## config.mk

```make
export PLATFORM = ihp-sg13g2
export DESIGN_NAME = video_window_framer
export DESIGN_NICKNAME = d
export VERILOG_FILES = /design/src/rtl/video_window_framer_pkg.sv /design/src/rtl/video_window_framer.sv
export SDC_FILE = /design/constraint.sdc
export NUM_CORES = 1
export LEC_CHECK = 0
export BUFFER_PORTS_ARGS = -buffer_cell sg13g2_buf_2
export CAP_MARGIN = 20
export CORE_ASPECT_RATIO = 1.75
export CORE_MARGIN = 18
export CORE_UTILIZATION = 42
export CTS_BUF_LIST = sg13g2_buf_16
export CTS_CLUSTER_DIAMETER = 50
export DETAILED_ROUTE_END_ITERATION = 8
export SYNTH_ARGS = -nofsm -noshare
export SYNTH_HDL_FRONTEND = slang
export SYNTH_SLANG_ARGS = --single-unit
```

## constraint.sdc

```tcl
create_clock -name clk -period 1.36 [get_ports clk]
set_input_delay 0.272 -clock clk [delete_from_list [all_inputs] [get_ports clk]]
set_output_delay 0.272 -clock clk [all_outputs]
set_load 0.01 [all_outputs]
```

## src/rtl/video_window_framer_pkg.sv

```systemverilog
// Shared defaults, FSM state encoding and output address layout for the video window framer.
package video_window_framer_pkg;

    localparam int unsigned DefHStart  = 140;
    localparam int unsigned DefHActive = 702;
    localparam int unsigned DefVStart  = 22;
    localparam int unsigned DefVActive = 288;

    localparam int unsigned ColW  = 10;
    localparam int unsigned RowW  = 9;
    localparam int unsigned SkipW = 10;
    localparam int unsigned AddrW = 20;

    // Address layout: row [19:11], field [10], col [9:0].
    localparam int unsigned AddrRowLsb   = 11;
    localparam int unsigned AddrFieldBit = 10;
    localparam int unsigned AddrColLsb   = 0;

    typedef enum logic [2:0] {
        StIdle,
        StVBlank,
        StHBlank,
        StActive,
        StLineEnd
    } state_e;

    function automatic logic [AddrW-1:0] pack_addr(
        input logic [RowW-1:0] row,
        input logic            fld,
        input logic [ColW-1:0] col
    );
        logic [AddrW-1:0] a;
        a = '0;
        a[AddrRowLsb +: RowW] = row;
        a[AddrFieldBit]       = fld;
        a[AddrColLsb +: ColW] = col;
        return a;
    endfunction

endpackage

```

## src/rtl/video_window_framer.sv

```systemverilog
// Extracts the active window from a decoded video stream and tags every active pixel
// with a {row, field, col} address; all outputs are registered one cycle after the input.
module video_window_framer
    import video_window_framer_pkg::*;
#(
    parameter int unsigned H_START  = DefHStart,
    parameter int unsigned H_ACTIVE = DefHActive,
    parameter int unsigned V_START  = DefVStart,
    parameter int unsigned V_ACTIVE = DefVActive
) (
    input  logic             clk,
    input  logic             reset,
    input  logic             pix_valid,
    input  logic [7:0]       pix_data,
    input  logic             hsync,
    input  logic             vsync,
    input  logic             field,
    output logic             video_frame_valid,
    output logic             video_line_valid,
    output logic             video_data_valid,
    output logic [7:0]       video_data,
    output logic [AddrW-1:0] video_address,
    output logic             line_err,
    output logic             frame_err
);

    localparam logic [SkipW-1:0] HStartLast  = SkipW'(H_START - 1);
    localparam logic [SkipW-1:0] VStartLast  = SkipW'(V_START - 1);
    localparam logic [ColW-1:0]  HActiveLast = ColW'(H_ACTIVE - 1);
    localparam logic [RowW-1:0]  VActiveLast = RowW'(V_ACTIVE - 1);

    state_e            state_q, state_d;
    logic [ColW-1:0]   col_q, col_d;
    logic [RowW-1:0]   row_q, row_d;
    logic [SkipW-1:0]  hskip_q, hskip_d;
    logic [SkipW-1:0]  vskip_q, vskip_d;
    logic              field_q, field_d;
    logic              frame_valid_q, frame_valid_d;
    logic              line_valid_q, line_valid_d;
    logic              data_valid_q, data_valid_d;
    logic [7:0]        data_q, data_d;
    logic [AddrW-1:0]  addr_q, addr_d;
    logic              line_err_q, line_err_d;
    logic              frame_err_q, frame_err_d;
    logic              end_line;

    always_comb begin
        state_d       = state_q;
        col_d         = col_q;
        row_d         = row_q;
        hskip_d       = hskip_q;
        vskip_d       = vskip_q;
        field_d       = field_q;
        frame_valid_d = frame_valid_q;
        line_valid_d  = line_valid_q;
        data_valid_d  = 1'b0;
        data_d        = data_q;
        addr_d        = addr_q;
        line_err_d    = 1'b0;
        frame_err_d   = 1'b0;
        end_line      = 1'b0;

        if (vsync) begin
            // vsync wins over everything; a field still being output is truncated.
            state_d       = StVBlank;
            row_d         = '0;
            col_d         = '0;
            hskip_d       = '0;
            vskip_d       = '0;
            field_d       = field;
            frame_err_d   = frame_valid_q;
            frame_valid_d = 1'b0;
            line_valid_d  = 1'b0;
        end else begin
            unique case (state_q)
                StIdle: begin
                end
                StVBlank: begin
                    if (hsync) begin
                        if (vskip_q == VStartLast) begin
                            state_d = StHBlank;
                            row_d   = '0;
                            hskip_d = '0;
                            vskip_d = '0;
                        end else begin
                            vskip_d = vskip_q + SkipW'(1);
                        end
                    end
                end
                StHBlank: begin
                    if (hsync) begin
                        line_err_d = 1'b1;
                        end_line   = 1'b1;
                    end else if (pix_valid) begin
                        if (hskip_q == HStartLast) begin
                            state_d       = StActive;
                            col_d         = '0;
                            hskip_d       = '0;
                            line_valid_d  = 1'b1;
                            frame_valid_d = 1'b1;
                        end else begin
                            hskip_d = hskip_q + SkipW'(1);
                        end
                    end
                end
                StActive: begin
                    if (hsync) begin
                        line_err_d = 1'b1;
                        end_line   = 1'b1;
                    end else if (pix_valid) begin
                        data_valid_d = 1'b1;
                        data_d       = pix_data;
                        addr_d       = pack_addr(row_q, field_q, col_q);
                        if (col_q == HActiveLast) begin
                            state_d = StLineEnd;
                        end else begin
                            col_d = col_q + ColW'(1);
                        end
                    end
                end
                StLineEnd: begin
                    if (hsync) begin
                        end_line = 1'b1;
                    end
                end
                default: state_d = StIdle;
            endcase

            // Line termination, normal or short: the last row closes the field.
            if (end_line) begin
                line_valid_d = 1'b0;
                col_d        = '0;
                hskip_d      = '0;
                if (row_q == VActiveLast) begin
                    state_d       = StIdle;
                    frame_valid_d = 1'b0;
                end else begin
                    state_d = StHBlank;
                    row_d   = row_q + RowW'(1);
                end
            end
        end
    end

    always_ff @(posedge clk or negedge reset) begin
        if (!reset) begin
            state_q       <= StIdle;
            col_q         <= '0;
            row_q         <= '0;
            hskip_q       <= '0;
            vskip_q       <= '0;
            field_q       <= 1'b0;
            frame_valid_q <= 1'b0;
            line_valid_q  <= 1'b0;
            data_valid_q  <= 1'b0;
            data_q        <= '0;
            addr_q        <= '0;
            line_err_q    <= 1'b0;
            frame_err_q   <= 1'b0;
        end else begin
            state_q       <= state_d;
            col_q         <= col_d;
            row_q         <= row_d;
            hskip_q       <= hskip_d;
            vskip_q       <= vskip_d;
            field_q       <= field_d;
            frame_valid_q <= frame_valid_d;
            line_valid_q  <= line_valid_d;
            data_valid_q  <= data_valid_d;
            data_q        <= data_d;
            addr_q        <= addr_d;
            line_err_q    <= line_err_d;
            frame_err_q   <= frame_err_d;
        end
    end

    assign video_frame_valid = frame_valid_q;
    assign video_line_valid  = line_valid_q;
    assign video_data_valid  = data_valid_q;
    assign video_data        = data_q;
    assign video_address     = addr_q;
    assign line_err          = line_err_q;
    assign frame_err         = frame_err_q;

endmodule

```

* Word-level counts from Yosys, hierarchy flattened
Index checks and enable logic that the tools add are counted.
Word-level totals: flip-flop bits (word level) 76, latch bits 0, memory bits (writable) 0, bits in read-only memories 0, bits of input ports 14, output and inout port bits 33, word-level logic and storage cells 117, memories 0
Operators by class: add/sub/neg operators 4, multiply operators 0, div/mod/pow operators 0, magnitude comparators 0, equality and inequality tests 19, shift-type cells 0, multiplexer cells 62, bitwise logic cells 2, reduce and logical (&&, ||, !) cells 17
Operator list (number):
- 2-to-1 mux 10 bit | 19
- 2-to-1 mux 9 bit | 6
- one-hot mux 10 bit (2 select lines) | 2
- inequality test 4 bit (second input constant) | 9
- adder 10 x 1 -> 10 bit (second input constant) | 3
- 2-to-1 mux 3 bit | 10
- 2-to-1 mux 1 bit | 23
- one-hot mux 3 bit (4 select lines) | 1
- equality test 10 bit (second input constant) | 1
- equality test 10 x 5 -> 1 bit (second input constant) | 1
- equality test 10 x 8 -> 1 bit (second input constant) | 1
- adder 9 x 1 -> 9 bit (second input constant) | 1
- equality test 9 bit (second input constant) | 1
- AND reduction 9 bit | 1
- nonzero test 3 bit | 3
- AND reduction 4 bit | 2
- nonzero test 4 bit | 2
- AND reduction 7 bit | 1
- equality test 3 x 2 -> 1 bit (second input constant) | 2
- inequality test 3 x 1 -> 1 bit (second input constant) | 2
- AND reduction 5 bit | 1
- nonzero test 2 bit | 2
- OR reduction 2 bit | 2
- equality test 3 x 1 -> 1 bit (second input constant) | 1
- other kinds (6) | 7

* Depth between registers and ports, before layout
Gate-level depths: netlist of run 1.
depth in word-level cells 8, mapped depth 8, mapped depth without buffers 5

* Least setup slack after synthesis of run 1
Ideal clock, no wire load.
path type reg-to-reg, start point register hskip_q[0], end point register col_q[4], library setup time 118 ps, data arrival time 1144 ps, data required time 1242 ps, slack 98 ps, stages on the path, launching flop included 7, buffers on the path 1, period minus slack after synthesis 1262 ps, cells stage by stage dfrbpq_1 > nand3b_1 > or4_1 > a221oi_1 > buf_4 > nand4_1 > mux2_1
Between the ends: cells in the longest elaborated chain, start to end 3
RTL lines:
- start: declaration | line video_window_framer.sv:35 | logic [SkipW-1:0] hskip_q, hskip_d;
- start signal: assignment | line video_window_framer.sv:164 | hskip_q <= hskip_d;
- equality test 10 x 8 -> 1 bit | line video_window_framer.sv:95 | if (hskip_q == HStartLast) begin
- inequality test 4 bit (no line)
- AND reduction 7 bit (no line)
- end signal: assignment | line video_window_framer.sv:162 | col_q <= col_d;
- end: declaration | line video_window_framer.sv:33 | logic [ColW-1:0] col_q, col_d;
No other way between the ends. A chain may end at the register's enable or synchronous reset.

* Worst setup path after layout of run 1
start point register hskip_q[2], end point register col_q[4]
Same word-level chain as after synthesis.

==> metrics.csv, run 1 <==
stage,metric,value,unit
finish,Final Cell Area,8850,sq um
floorplanning,initial core utilization,0.425,
timing,Max transition margin,0.889,
floorplanning,die area,27800,sq um
finish,share of layout cells above drive strength 1,0.185,
floorplanning,Vert. Die Dim,207,um
synth,main area contributors after synthesis,"dfrbpq_1 53%, mux2_1 6.4%, nand3_1 3.2%, o21ai_1 3.2%, nand2_1 3.0%",
detailed_routing,drt total wl,13.1,mm
worst_setup_path,crit-path leading delay family,simple AND/OR/NAND/NOR gates,
detailed_routing,WL/cell,24.1,um
worst_setup_path,Crit Path Class,flip-flop to flip-flop,
pwr,sw frac,0.200,
clocking,Sink Count,76,
worst_setup_path,"Buf+Inv Stages, Crit Path",1,
synth,Yosys reg bits,76,
placement,detailed placement HPWL,10.0,mm
synth,sequential element share of the synthesized area,0.528,
global_routing,total grt overflow,0,
synth,Synth top area share,0.528,
timing,Clock Skews,0.00362,ns
floorplanning,chip width,134,um
timing,"Hold Vio Cnt, Final",0,
synth,gate count of the mapped netlist,402,
synth,Mapped Avg Cell Area,17.5,sq um
global_routing,global-route usage over all layers,0.0662,
floorplanning,top-level I/O count,47,
run_status,status,"finished, violations left",
finish,# diodes,0,
worst_setup_path,CP peak stage delay,0.22,ns
run_status,failing checks,max-fanout violations,
pwr,Gate power share,0.162,
synth,cell with the most instances after synthesis,dfrbpq_1,
clocking,"CTS clk-pin slew, worst paths",0.02,ns
pwr,leakage,0.542,uW
pwr,Reg power frac,0.488,
worst_setup_path,"Req. time, crit path",1.45,ns
finish,Final #Nets,554,
detailed_routing,number of remaining DRC errors,0,
synth,Syn. warnings,1,
floorplanning,Core Rows,45,
detailed_routing,DR vias/cell,6.26,
placement,placed instance area,7870,sq um
detailed_routing,vias after detailed routing,3395,
placement,IO Port Bufs,46,
clocking,later-pin clock latency in the skew report,0.21,ns
synth,most instantiated cells after synthesis,"76 x dfrbpq_1, 29 x nand2_1, 29 x nor2_1",
floorplanning,Placeable Area,16600,sq um
timing,Worst-Margin Slew,0.278,ns
pwr,VDD IR max,0.00566,V
clocking,Root Driver,buf_16,
pwr,P_sw,1460,uW
global_routing,first-pass GRT wire length,20.5,mm
synth,"area leader, netlist",dfrbpq_1,
synth,Synth Net Count,416,
pwr,pwr/cell area,820,nW/um^2
worst_setup_path,crit path DAT,1.41,ns
pwr,clock share of power,0.350,
timing,final period utilization,0.969,
clocking,CTS max path bufs,2,
worst_setup_path,endpoint class of the critical path,flip-flop,
clocking,CTS tree,built,
clocking,Num CTS Buffers,17,
synth,Yosys cell types,36,
worst_setup_path,crit start category,flip-flop,
detailed_routing,initial DRC count,173,
global_routing,vias in the first global route,3264,
detailed_routing,final antenna-violating net count,0,
detailed_routing,Pre-antenna DRT Iters,4,
worst_setup_path,cells along the critical path,nand3b_1 -> or4_1 -> a221oi_1 -> buf_4 -> nand4_1 -> mux2_1,
floorplanning,tap cell count,0,
worst_setup_path,Crit-path slowest cell,or4_1,
worst_hold_path,Hold WC Path Type,primary input to flip-flop,
finish,Synth-to-Final Area Change,25.5,%
finish,final-layout fill cell count,905,
timing,"Min Clock Period, post-route",1.32,ns
timing,Max Slew Vio Count,0,
placement,DP Worst Slack,0.00599,ns
timing,final setup fails,0,
synth,ys flop type,dfrbpq_1,
global_routing,initial antenna violation count,0,
synth,synthesized area,7050,sq um
placement,global placement routability congestion,0.467,
run,Max-Cap Viols,0,
pwr,cell-internal power,5800,uW
global_routing,largest net degree at the start of global routing,17,
timing,fin worst setup slack,0.0423,ns
clocking,hold-fix buffers at CTS,0,
clocking,H-tree depth,4,
worst_setup_path,Max Fanout on Critical Path,8,
timing,Max Freq,759,MHz
timing,max-fanout violation count,1,
==> through the flow <==
| step | util | hold WS, ns | TNS [ns] | total power [uW] | std cells |
|---|---|---|---|---|---|
| after floorplan | - | 0.273 | 0 | 4250 | 402 |
| after global routing | 0.534 | 0.221 | -0.399 | 7510 | 542 |
| after global placement | 0.475 | 0.275 | 0 | 4630 | 506 |
| after detailed placement | 0.475 | 0.276 | 0 | 4650 | 506 |
| final | 0.534 | 0.233 | 0 | 7260 | 542 |
| after CTS | 0.523 | 0.210 | 0 | 7200 | 527 |
==> worst paths after layout <==
kind,slack [ns],endpoint,startpoint,cells after the start
worst max-delay path,0.04,col_q[4]$_DFFE_PN0P_,hskip_q[2]$_DFFE_PN0P_,6
worst min-delay path,0.23,line_err$_DFF_PN0_,vsync,2
worst max register to register,0.04,col_q[4]$_DFFE_PN0P_,hskip_q[2]$_DFFE_PN0P_,6
worst min register to register,0.28,video_address[6]$_DFFE_PN0P_,video_address[6]$_DFFE_PN0P_,2
max in group asynchronous,0.63,row_q[7]$_DFF_PN0_,reset,3
min in group asynchronous,0.33,video_address[8]$_DFFE_PN0P_,reset,1
==> registers in the layout, summed over array words and instances, names as in the netlist <==
register	count
vskip_q	10
video_frame_valid	1
video_data_valid	1
video_address	20
line_err	1
state_q	3
video_data	8
field_q	1
frame_err	1
col_q	10
row_q	9
hskip_q	10
video_line_valid	1
==> area by class of cell <==
| class | count | area [sq um] | share of cell area |
|---|---|---|---|
| inverter | 26 | 142 | 0.0160 |
| clock buffer | 17 | 771 | 0.0871 |
| sequential | 76 | 3730 | 0.421 |
| multi-input combinational | 281 | 3000 | 0.339 |
| timing repair buffer | 138 | 1190 | 0.134 |
| clock inverter | 4 | 21.8 | 0.00246 |
==> worst reg2reg max path, stage by stage (launching register included) <==
cell	delay, ns
dfrbpq_2	0.19
nand3b_1	0.16
or4_1	0.22
a221oi_1	0.18
buf_4	0.17
nand4_1	0.11
mux2_1	0.16
==> per-layer routing <==
metal	up-vias	GRT usage	wire, um
Metal5	-	0	0
Metal4	0	0.000509	375
Metal3	79	0.0835	4990
Metal2	1563	0.195	7680
Metal1	1753	-	-
==> repair_timing <==
| action | 4_1_cts | 5_1_grt |
|---|---|---|
| resized for setup | 0 | 12 |
| setup buffers | 0 | 15 |
| endpoints found under the setup margin | 0 | 33 |
==> placed cells by master (no fill, tap or decap), drive strengths merged <==
| cell | count |
|---|---|
| or2 | 8 |
| a21oi | 22 |
| nor2b | 6 |
| nand3 | 25 |
| nand3b | 4 |
| or3 | 2 |
| xor2 | 6 |
| nand2 | 29 |
| or4 | 3 |
| a21o | 10 |
| inv | 30 |
| mux2 | 25 |
| and2 | 12 |
| and4 | 4 |
| a22oi | 1 |
| nor4 | 10 |
| nand2b | 8 |
| a221oi | 4 |
| nand4 | 18 |
| dfrbpq | 76 |
| nor3 | 19 |
| buf | 155 |
| nor2 | 30 |
| o21ai | 25 |
| xnor2 | 6 |
| and3 | 4 |
==> cell families (layout without fill, tap and decap cells) <==
| family | Yosys count | count (layout) | synth area share |
|---|---|---|---|
| simple gates | 182 | 182 | 0.247 |
| flops | 76 | 76 | 0.528 |
| compound gates | 62 | 62 | 0.0883 |
| buf+inv | 45 | 185 | 0.0481 |
| mux | 25 | 25 | 0.0643 |
| xor+xnor | 12 | 12 | 0.0247 |
==> power groups by stage <==
| stage | clock network [uW] | logic [uW] | registers (uW) |
|---|---|---|---|
| after detailed placement | 0 | 1080 | 3570 |
| final | 2540 | 1170 | 3540 |
| after global placement | 0 | 1070 | 3560 |
| after global routing | 2650 | 1290 | 3580 |
| after CTS | 2570 | 1090 | 3550 |
| after floorplan | 0 | 673 | 3580 |
Power figures use the tool's default switching activity.
==> run 2: changes to the inputs <==
--- a/config.mk
+++ b/config.mk
@@ -5,6 +5,7 @@
 export SDC_FILE = /design/constraint.sdc
 export NUM_CORES = 1
 export LEC_CHECK = 0
+export ABC_CLOCK_PERIOD_IN_PS = 1360
 export BUFFER_PORTS_ARGS = -buffer_cell sg13g2_buf_2
 export CAP_MARGIN = 20
 export CORE_ASPECT_RATIO = 1.75
@@ -13,6 +14,7 @@
 export CTS_BUF_LIST = sg13g2_buf_16
 export CTS_CLUSTER_DIAMETER = 50
 export DETAILED_ROUTE_END_ITERATION = 8
+export RECOVER_POWER = 50
 export SYNTH_ARGS = -nofsm -noshare
 export SYNTH_HDL_FRONTEND = slang
 export SYNTH_SLANG_ARGS = --single-unit
==> metrics.csv, run 2 (same netlist as run 1, synthesis figures left out) <==
stage,metric,value,unit
pwr,VDD IR max,0.00559,V
run_status,failing checks,max-fanout violations,
pwr,leakage,0.542,uW
placement,placed instance area,7870,sq um
clocking,Sink Count,76,
global_routing,largest net degree at the start of global routing,17,
global_routing,Metal3 GRT Util,0.0835,
clocking,"CTS clk-pin slew, worst paths",0.02,ns
worst_setup_path,crit start category,flip-flop,
global_routing,global-route usage over all layers,0.0662,
global_routing,total grt overflow,0,
floorplanning,Vert. Die Dim,207,um
placement,DP Worst Slack,0.00599,ns
finish,Synth-to-Final Area Change,25.0,%
run,Max-Cap Viols,0,
worst_setup_path,"Req. time, crit path",1.45,ns
placement,post-placement cell count,506,
worst_setup_path,Crit. Startpoint,hskip_q[2]$_DFFE_PN0P_,
global_routing,Metal4 Use GR,0.000509,
placement,detailed placement HPWL,10.0,mm
clocking,CTS max path bufs,2,
worst_setup_path,crit path DAT,1.41,ns
finish,share of layout cells above drive strength 1,0.155,
timing,Hold WS,0.257,ns
timing,Max transition margin,0.895,
clocking,CTS tree,built,
timing,Max Slew Vio Count,0,
finish,filler-free cell count of the finished design,542,
worst_setup_path,R2R depth,6,
floorplanning,Core Rows,45,
detailed_routing,final antenna-violating net count,0,
worst_setup_path,endpoint class of the critical path,flip-flop,
clocking,Num CTS Buffers,17,
finish,Final #Nets,554,
finish,Seq. cell area,3730,sq um
global_routing,vias in the first global route,3264,
placement,global placement routability congestion,0.467,
floorplanning,tap cell count,0,
global_routing,initial antenna violation count,0,
detailed_routing,vias after detailed routing,3359,
finish,most frequent cells in the layout,"88 x buf_1, 72 x dfrbpq_1, 45 x buf_2",
floorplanning,die area,27800,sq um
global_routing,GRT busiest layer,Metal2,
worst_hold_path,Hold WC Path Type,primary input to flip-flop,
worst_setup_path,Max Fanout on Critical Path,8,
clocking,Root Driver,buf_16,
detailed_routing,initial DRC count,171,
timing,Worst-Margin Slew,0.264,ns
timing,"Min Clock Period, post-route",1.32,ns
detailed_routing,number of remaining DRC errors,0,
floorplanning,chip width,134,um
clocking,H-tree depth,4,
pwr,pwr/cell area,822,nW/um^2
detailed_routing,drt total wl,13.1,mm
timing,fin worst setup slack,0.0443,ns
floorplanning,top-level I/O count,47,
timing,"Hold Vio Cnt, Final",0,
placement,IO Port Bufs,46,
detailed_routing,Pre-antenna DRT Iters,4,
floorplanning,initial core utilization,0.425,
clocking,later-pin clock latency in the skew report,0.21,ns
worst_setup_path,Reg2Reg Launch Point,hskip_q[2]$_DFFE_PN0P_,
worst_setup_path,Worst Setup EP,col_q[4]$_DFFE_PN0P_,
floorplanning,Placeable Area,16600,sq um
finish,# diodes,0,
finish,Final Cell Area,8810,sq um
detailed_routing,WL/cell,24.1,um
timing,Clock Skews,0.00639,ns
global_routing,first-pass GRT wire length,20.5,mm
worst_setup_path,r2r setup slk,0.04,ns
finish,area used by multi-input combinational logic,3000,sq um
timing,Max Freq,760,MHz
global_routing,Metal2 usage in global routing,0.195,
finish,"commonest non-fill, non-tap cell in the layout",buf_1,
worst_setup_path,Crit Path Class,flip-flop to flip-flop,
run_status,status,"finished, violations left",
worst_setup_path,end of the worst register-to-register path,col_q[4]$_DFFE_PN0P_,
pwr,PnR Total Power,7240,uW
timing,final period utilization,0.967,
detailed_routing,DR vias/cell,6.20,
timing,final setup fails,0,
finish,number of flip-flops in the largest register,20,
timing,max-fanout violation count,1,
finish,final-layout fill cell count,913,
run 2: changes by cell type in the layout (fill, tap and decap cells not counted):
| cell | previous run | this run |
|---|---|---|
| buf_1 | 72 | 88 |
| buf_2 | 59 | 45 |
| buf_4 | 4 | 2 |
run 2: stage by stage:
step	utilization	setup TNS [ns]
6_report	0.532	0
5_1_grt	0.532	-0.399
4_1_cts	0.523	0
3_5_place_dp	0.475	0
3_3_place_gp	0.475	0
2_1_floorplan	-	0
run 2: power by group:
| group | internal (uW) | total (uW) | switching [uW] |
|---|---|---|---|
| clock | 1810 | 2540 | 735 |
| sequential | 3420 | 3540 | 122 |
| combinational | 557 | 1150 | 598 |
| total | 5790 | 7240 | 1450 |
run 2: routing by layer:
metal,wire length (um),share of wire
Metal3,4940,0.38
Metal2,7780,0.60
Metal4,336,0.026
Metal5,4,0.00031
run 2: what timing repair did:
item                                    CTS  global route
gates resized for setup                   0            12
hold buffers                              0             0
setup buffers                             0            15
endpoints found under the setup margin    0            33
run 2: worst min-delay path by stage:
| stage | endpoint | cells after the start | slack [ns] | from |
|---|---|---|---|---|
| 2_1_floorplan | row_q[2]$_DFF_PN0_ | 2 | 0.27 | row_q[2]$_DFF_PN0_ |
| 3_3_place_gp | video_address[6]$_DFFE_PN0P_ | 2 | 0.28 | video_address[6]$_DFFE_PN0P_ |
| 3_5_place_dp | video_address[6]$_DFFE_PN0P_ | 2 | 0.28 | video_address[6]$_DFFE_PN0P_ |
| 4_1_cts | line_err$_DFF_PN0_ | 2 | 0.21 | vsync |
| 5_1_grt | video_data[4]$_DFFE_PN0P_ | 2 | 0.24 | pix_data[4] |
| 6_report | video_data[4]$_DFFE_PN0P_ | 2 | 0.26 | pix_data[4] |
run 2: cell type report:
type,instances,area share
clock buffers,17,0.0875
clock inverters,4,0.00247
inverters,26,0.0161
multi-input cells,281,0.340
flip-flops and latches,76,0.423
repair buffers,138,0.130
run 2: worst max-delay path: stages, from the launching register on:
cell and delay, ns:
dfrbpq_2 0.19, nand3b_1 0.16, or4_1 0.22, a221oi_1 0.18
buf_4 0.17, nand4_1 0.11, mux2_1 0.16
